[src/rtl/lc3b_types.sv]
// LC-3b shared types: 16-bit word, 128-bit cache line, line offset width.
package lc3b_types;
    typedef logic [15:0]  lc3b_word;
    typedef logic [127:0] lc3b_line;
    localparam int LC3B_LINE_OFFSET_BITS = 4;
endpackage

[src/rtl/line_mem_responder_if.sv]
// Physical-memory line bus between a cache (master) and a line memory (slave).
interface line_mem_responder_if;
    import lc3b_types::*;

    logic     pmem_read;
    logic     pmem_write;
    lc3b_word pmem_address;
    lc3b_line pmem_wdata;
    logic     pmem_resp;
    lc3b_line pmem_rdata;
    logic     proto_err;

    modport master (
        output pmem_read, pmem_write, pmem_address, pmem_wdata,
        input  pmem_resp, pmem_rdata, proto_err
    );

    modport slave (
        input  pmem_read, pmem_write, pmem_address, pmem_wdata,
        output pmem_resp, pmem_rdata, proto_err
    );
endinterface

[src/rtl/line_mem_array.sv]
// Line storage: 2**IDX_W lines, cleared by reset, one synchronous write port,
// combinational read at ridx.
module line_mem_array
    import lc3b_types::*;
#(
    parameter int IDX_W = 4
) (
    input  logic             clk,
    input  logic             rst_n,
    input  logic             we,
    input  logic [IDX_W-1:0] widx,
    input  lc3b_line         wdata,
    input  logic [IDX_W-1:0] ridx,
    output lc3b_line         rdata
);
    lc3b_line mem [2**IDX_W];

    // Clear every line on reset, otherwise write the addressed line when enabled.
    always_ff @(posedge clk or negedge rst_n) begin
        if (!rst_n) begin
            for (int i = 0; i < 2**IDX_W; i++) begin
                mem[i] <= '0;
            end
        end else if (we) begin
            mem[widx] <= wdata;
        end
    end

    assign rdata = mem[ridx];
endmodule

[src/rtl/line_mem_responder.sv]
// Line memory responder with fixed latency for an LC-3b cache pmem port.
// Optional feature: define PMEM_PROTOCOL_CHECK_EN to build the sticky
// protocol-violation detector; otherwise proto_err is tied low.
module line_mem_responder
    import lc3b_types::*;
#(
    parameter int LATENCY = 4,
    parameter int IDX_W   = 4
) (
    input logic                 clk,
    input logic                 rst_n,
    line_mem_responder_if.slave bus
);
    typedef enum logic [1:0] {IDLE, BUSY, RESP} state_t;

    state_t           state;
    logic [3:0]       cnt;
    logic             op_write;
    logic [IDX_W-1:0] idx;
    lc3b_line         wdata_q;
    lc3b_line         rdata_q;
    logic             resp_q;
    logic             perr_q;

    logic [IDX_W-1:0] addr_idx;
    logic [IDX_W-1:0] ridx;
    logic             req;
    logic             mem_we;
    lc3b_line         mem_rdata;
    logic             unused_addr;

    assign addr_idx = bus.pmem_address[LC3B_LINE_OFFSET_BITS +: IDX_W];
    assign req      = bus.pmem_read | bus.pmem_write;
    // In IDLE the read port follows the live address so LATENCY=1 reads
    // can load rdata on the accepting edge; afterwards it uses the latched index.
    assign ridx     = (state == IDLE) ? addr_idx : idx;
    // The line is committed on the edge that leaves RESP.
    assign mem_we   = (state == RESP) && op_write;
    // Offset bits and bits above the index are deliberately ignored.
    assign unused_addr = ^bus.pmem_address;

    line_mem_array #(.IDX_W(IDX_W)) u_array (
        .clk   (clk),
        .rst_n (rst_n),
        .we    (mem_we),
        .widx  (idx),
        .wdata (wdata_q),
        .ridx  (ridx),
        .rdata (mem_rdata)
    );

    // Transaction FSM: accept, count down the latency, pulse resp for one cycle.
    always_ff @(posedge clk or negedge rst_n) begin
        if (!rst_n) begin
            state    <= IDLE;
            cnt      <= '0;
            op_write <= 1'b0;
            idx      <= '0;
            wdata_q  <= '0;
            rdata_q  <= '0;
            resp_q   <= 1'b0;
        end else begin
            case (state)
                IDLE: begin
                    if (req) begin
                        // Write wins when both strobes are high.
                        op_write <= bus.pmem_write;
                        idx      <= addr_idx;
                        wdata_q  <= bus.pmem_wdata;
                        if (LATENCY == 1) begin
                            state  <= RESP;
                            cnt    <= '0;
                            resp_q <= 1'b1;
                            if (!bus.pmem_write) begin
                                rdata_q <= mem_rdata;
                            end
                        end else begin
                            state <= BUSY;
                            cnt   <= 4'(LATENCY - 1);
                        end
                    end
                end
                BUSY: begin
                    if (!req) begin
                        // Requester withdrew: drop the transaction silently.
                        state <= IDLE;
                        cnt   <= '0;
                    end else if (cnt == 4'd1) begin
                        state  <= RESP;
                        cnt    <= '0;
                        resp_q <= 1'b1;
                        if (!op_write) begin
                            rdata_q <= mem_rdata;
                        end
                    end else begin
                        cnt <= cnt - 4'd1;
                    end
                end
                RESP: begin
                    state  <= IDLE;
                    resp_q <= 1'b0;
                end
                default: begin
                    state  <= IDLE;
                    resp_q <= 1'b0;
                end
            endcase
        end
    end

`ifdef PMEM_PROTOCOL_CHECK_EN
    lc3b_word addr_q;

    // Sticky violation flag: dual strobe, abort, or address/op change while busy.
    always_ff @(posedge clk or negedge rst_n) begin
        if (!rst_n) begin
            addr_q <= '0;
            perr_q <= 1'b0;
        end else begin
            if (state == IDLE && req) begin
                addr_q <= bus.pmem_address;
            end
            if (state == IDLE && bus.pmem_read && bus.pmem_write) begin
                perr_q <= 1'b1;
            end
            if (state == BUSY) begin
                if (!req) begin
                    perr_q <= 1'b1;
                end else if (bus.pmem_address != addr_q || bus.pmem_write != op_write) begin
                    perr_q <= 1'b1;
                end
            end
        end
    end
`else
    assign perr_q = 1'b0;
`endif

    assign bus.pmem_resp  = resp_q;
    assign bus.pmem_rdata = rdata_q;
    assign bus.proto_err  = perr_q;
endmodule

[src/flat_wrapper.sv]
// flat-port wrapper written by rule: the top's interface ports become plain ports
module line_mem_responder_flat import lc3b_types::*;
#(
    parameter int LATENCY = 4,
    parameter int IDX_W   = 4
)
  (clk, rst_n, bus_pmem_read, bus_pmem_write, bus_pmem_address, bus_pmem_wdata, bus_pmem_resp, bus_pmem_rdata, bus_proto_err);
  line_mem_responder_if bus_i ();
  input logic clk;
  input logic rst_n;
  input wire logic [$bits(bus_i.pmem_read)-1:0] bus_pmem_read;
  input wire logic [$bits(bus_i.pmem_write)-1:0] bus_pmem_write;
  input wire logic [$bits(bus_i.pmem_address)-1:0] bus_pmem_address;
  input wire logic [$bits(bus_i.pmem_wdata)-1:0] bus_pmem_wdata;
  output wire logic [$bits(bus_i.pmem_resp)-1:0] bus_pmem_resp;
  output wire logic [$bits(bus_i.pmem_rdata)-1:0] bus_pmem_rdata;
  output wire logic [$bits(bus_i.proto_err)-1:0] bus_proto_err;
  assign bus_i.pmem_read = bus_pmem_read;
  assign bus_i.pmem_write = bus_pmem_write;
  assign bus_i.pmem_address = bus_pmem_address;
  assign bus_i.pmem_wdata = bus_pmem_wdata;
  assign bus_pmem_resp = bus_i.pmem_resp;
  assign bus_pmem_rdata = bus_i.pmem_rdata;
  assign bus_proto_err = bus_i.proto_err;
  line_mem_responder #(.LATENCY(LATENCY), .IDX_W(IDX_W)) u_core (.clk(clk), .rst_n(rst_n), .bus(bus_i));
endmodule
[config.mk]
export PLATFORM = asap7
export DESIGN_NAME = line_mem_responder_flat
export DESIGN_NICKNAME = d
export VERILOG_FILES = /design/src/rtl/lc3b_types.sv /design/src/rtl/line_mem_responder_if.sv /design/src/rtl/line_mem_array.sv /design/src/rtl/line_mem_responder.sv /design/src/flat_wrapper.sv
export SDC_FILE = /design/constraint.sdc
export NUM_CORES = 2
export LEC_CHECK = 0
export ABC_AREA = 1
export BUFFER_PORTS_ARGS = -buffer_cell BUFx2_ASAP7_75t_R
export CAP_MARGIN = 10
export CORE_MARGIN = 3
export CORE_UTILIZATION = 45
export CORNER = TC
export DETAILED_ROUTE_END_ITERATION = 10
export PLACE_DENSITY = 0.72
export SETUP_SLACK_MARGIN = 30.0
export SLEW_MARGIN = 0
export SYNTH_ARGS = -nofsm -noshare
export SYNTH_HDL_FRONTEND = slang
export SYNTH_SLANG_ARGS = --single-unit
[constraint.sdc]
# times in ps, capacitances in fF
create_clock -name clk -period 520 [get_ports clk]
set_clock_uncertainty 10 [all_clocks]
set_input_delay 104 -clock clk [delete_from_list [all_inputs] [get_ports clk]]
set_output_delay 104 -clock clk [all_outputs]
set_load 5 [all_outputs]
==> reports/qor.yml <==
p_leak_uw: 1.46
dieHeight_um: 69.6
setup_ws_ps: 42.7
crit_arrival_ps: 566
finish.utilization_pct: 50.8
viasPerCell: 7.69
drv_cap: 0
avgSynthCellArea_sq_um: 0.143
fin_crit_ps: 477
worstReg2RegStart: "u_core.state[1]$_DFFE_PN0P_"
cp.required_ps: 608
num_io_pins: 278
max_freq_mhz: 2090
yosys_warnings: 1
cts_buffers: 138
min_from: "bus_pmem_address[6]"
setup.worst_path.start: "u_core.state[1]$_DFFE_PN0P_"
finalHoldViolCount: 0
vias: 123000
grt-ovfl-total: 0
synth.distinct_cells: 28
initial_core_util_pct: 45.3
irDropWorstVdd_v: 0.00696
core_sq_mm: 0.00402
die-width_um: 69.6
path_max_fanout: 64
holdWs_ps: 34.2
setup_viol: 0
clock_latency_ps: 129
h-tree-depth: 4
clk_pin_slew_ps: 16
slowest_stage: "DFFASRHQNx1"
hp-class: "input pin to register"
row_count: 234
cts_buffer_depth: 4
drt_iter0_drc: 2793
gp_congestion: 0.568
netlist_area_sq_mm: 0.00182
postLayoutCellArea_sq_mm: 0.00204
dr.pass1.iters: 5
max_stage_delay_ps: 65
clock-sinks: 2316
grt_max_degree: 115
cp-end-kind: "register"
setup_tns_ps: 0
crit_chain: "BUFx6f -> AOI21x1 -> INVx5 -> BUFx3 -> NAND2x2 -> BUFx10 -> BUFx10 -> AOI211x1 -> OAI21x1 -> NOR2x1 -> OAI21x1"
dp_worst_setup_slack_ps: 33.7
num-nets-final: 15400
port_buffers: 264
grt_pass1_vias: 108000
place_area_sq_mm: 0.00193
status: "finished with violations"
grtUsageTotal_pct: 10.3
syn_to_final_growth_pct: 12.0
slew_headroom_pct: -0.715
ys_seq_elements: 2316
ant_nets: 0
worst_pin_slew_ps: 322
violations: "max-slew violations"
tritoncts: "done"
ys_seq_area_share_pct: 48.2
min_period_over_period_pct: 91.8
drive_gt1_share_pct: 17.0
dp_hpwl_um: 27300
drt-total-wl_um: 42900
grt_pass1_wl_um: 64100
syn_inst: 12700
crit_path_start_kind: "register"
rsz0062_at_grt: "no"
clockRootBuffer: "BUFx16f"
dieArea_sq_mm: 0.00485
diodes: 0
drc_errors: 0
powerDensity_mw_per_mm2: 11500
slew_violations: 19
drt-wirelength-per-cell_um: 2.67
critical_path_class: "register to register"
## layout by cell type, fill, tap and decap left out, types with 2 or more instances in the layout
master	netlist	final
NAND2x2	1	3
INVx3	1	14
INVx4	0	9
AND2x2	21	21
BUFx3	134	281
BUFx2	915	687
CKINVDCx16	0	3
AND3x1	6	6
INVx5	1	3
AO21x1	1216	1215
BUFx16f	0	18
DFFASRHQNx1	2316	2316
NOR2x1	1828	1828
BUFx24	0	128
TIEHIx1	1	2316
AOI211x1	195	195
BUFx12f	0	5
AOI21x1	612	612
AO22x1	2	2
NAND2x1	1763	1761
BUFx10	0	44
NOR2x2	3	3
INVx8	0	8
INVx1	1131	1128
XOR2x2	2	2
NAND3x1	20	20
OA21x2	1191	1191
OAI21x1	1324	1324
BUFx8	0	22
BUFx6f	15	166
## final timing paths
check	slack, ps	endpoint	cells after the start
hold / removal	34	u_core.idx[2]$_DFFE_PN0P_	4
max in group asynchronous	279	u_core.wdata_q[71]$_DFFE_PN0P_	5
setup reg to reg	43	u_core.bus.pmem_rdata[87]$_DFFE_PN0P_	11
hold reg to reg	61	u_core.u_array.mem[327]$_DFFE_PN0P_	2
min in group asynchronous	37	u_core.u_array.mem[1302]$_DFFE_PN0P_	4
setup / recovery	43	u_core.bus.pmem_rdata[87]$_DFFE_PN0P_	11
## cells by family (layout without fill, tap and decap cells)
group | after synthesis | in the layout | synth area share [%]
and+or+nand+nor | 3643 | 3643 | 17.6
DFF | 2316 | 2316 | 48.2
other | 2 | 2317 | 0.00480
buffers and inverters | 2229 | 2522 | 7.35
xor gates and xnor gates | 2 | 2 | 0.0176
AOI/OAI and AO/OA | 4541 | 4541 | 26.8
## report_power, final
part	switching [uW]	leakage, uW	total [uW]	internal [uW]
clock	1980	0.113	4890	2910
combinational	7200	1.01	11200	4020
sequential	1570	0.337	7450	5880
total	10700	1.46	23600	12800
## layer usage
| layer | wire length (um) | GRT usage, % | part of all wire, % |
|---|---|---|---|
| M7 | 0 | 0 | 0 |
| M6 | 3 | 0 | 0.0070 |
| M5 | 784 | 1.27 | 1.8 |
| M4 | 4980 | 1.78 | 12 |
| M3 | 21200 | 21.1 | 49 |
| M2 | 15900 | 26.0 | 37 |
## cell usage after synthesis
cell type	n	area, sq um
NOR2x1	1828	160
AOI211x1	195	34.1
XOR2x2	2	0.321
TIEHIx1	1	0.0437
AND2x2	21	1.84
BUFx3	134	11.7
AO22x1	2	0.262
AO32x1	1	0.117
INVx1	1131	49.5
AND3x1	6	0.525
NOR2x2	3	0.437
BUFx4	12	1.22
AOI21x1	612	71.4
BUFx5	16	1.87
INVx3	1	0.0729
AO21x1	1216	106
NAND3x1	20	3.21
NAND2x2	1	0.146
INVx5	1	0.102
DFFASRHQNx1	2316	878
BUFx4f	4	0.467
OAI21x1	1324	154
OR4x1	1	0.102
OA21x2	1191	122
BUFx6f	15	2.19
TIELOx1	1	0.0437
BUFx2	915	66.7
NAND2x1	1763	154
## area by class of cell
cell class | instances | area [sq um]
clock buffer | 202 | 67.0
clock inverter | 37 | 5.61
fill | 20100 | 1980
inverter | 1133 | 49.9
multi-input combinational | 8186 | 809
sequential | 2316 | 878
tap | 704 | 20.5
tie | 2317 | 101
timing repair buffer | 1150 | 108
## registers in the layout (all words and copies together), names as in the netlist
name / flops
u_core.idx: 4
u_core.bus.pmem_rdata: 128
u_core.wdata_q: 128
u_core.u_array.mem: 2048
u_core.state: 2
u_core.op_write: 1
u_core.bus.pmem_resp: 1
u_core.cnt: 4
## worst max-delay path, delay by kind of cell, from the launching register on
family / cells / cell delay (ps)
flip-flops: 1 / 65
AO/OA/AOI/OAI: 4 / 117
buffers and inverters: 5 / 141
AND/OR/NAND/NOR: 2 / 30
## what timing repair did
action | in CTS | in global routing
setup buffers | 0 | 14
gates resized for setup | 1 | 16
gates cloned | 0 | 4
pin swaps | 0 | 9
endpoints found under the setup margin | 16 | 77
hold endpoints to repair | 147 | 0
hold buffers | 393 | 0
## through the flow
stage          total power (uW)  cells
2_1_floorplan             16700  15000
3_3_place_gp              18300  15400
3_5_place_dp              18400  15400
4_1_cts                   23500  16000
5_1_grt                   24400  16000
6_report                  23600  16000
(Power assumes the default switching activity.)
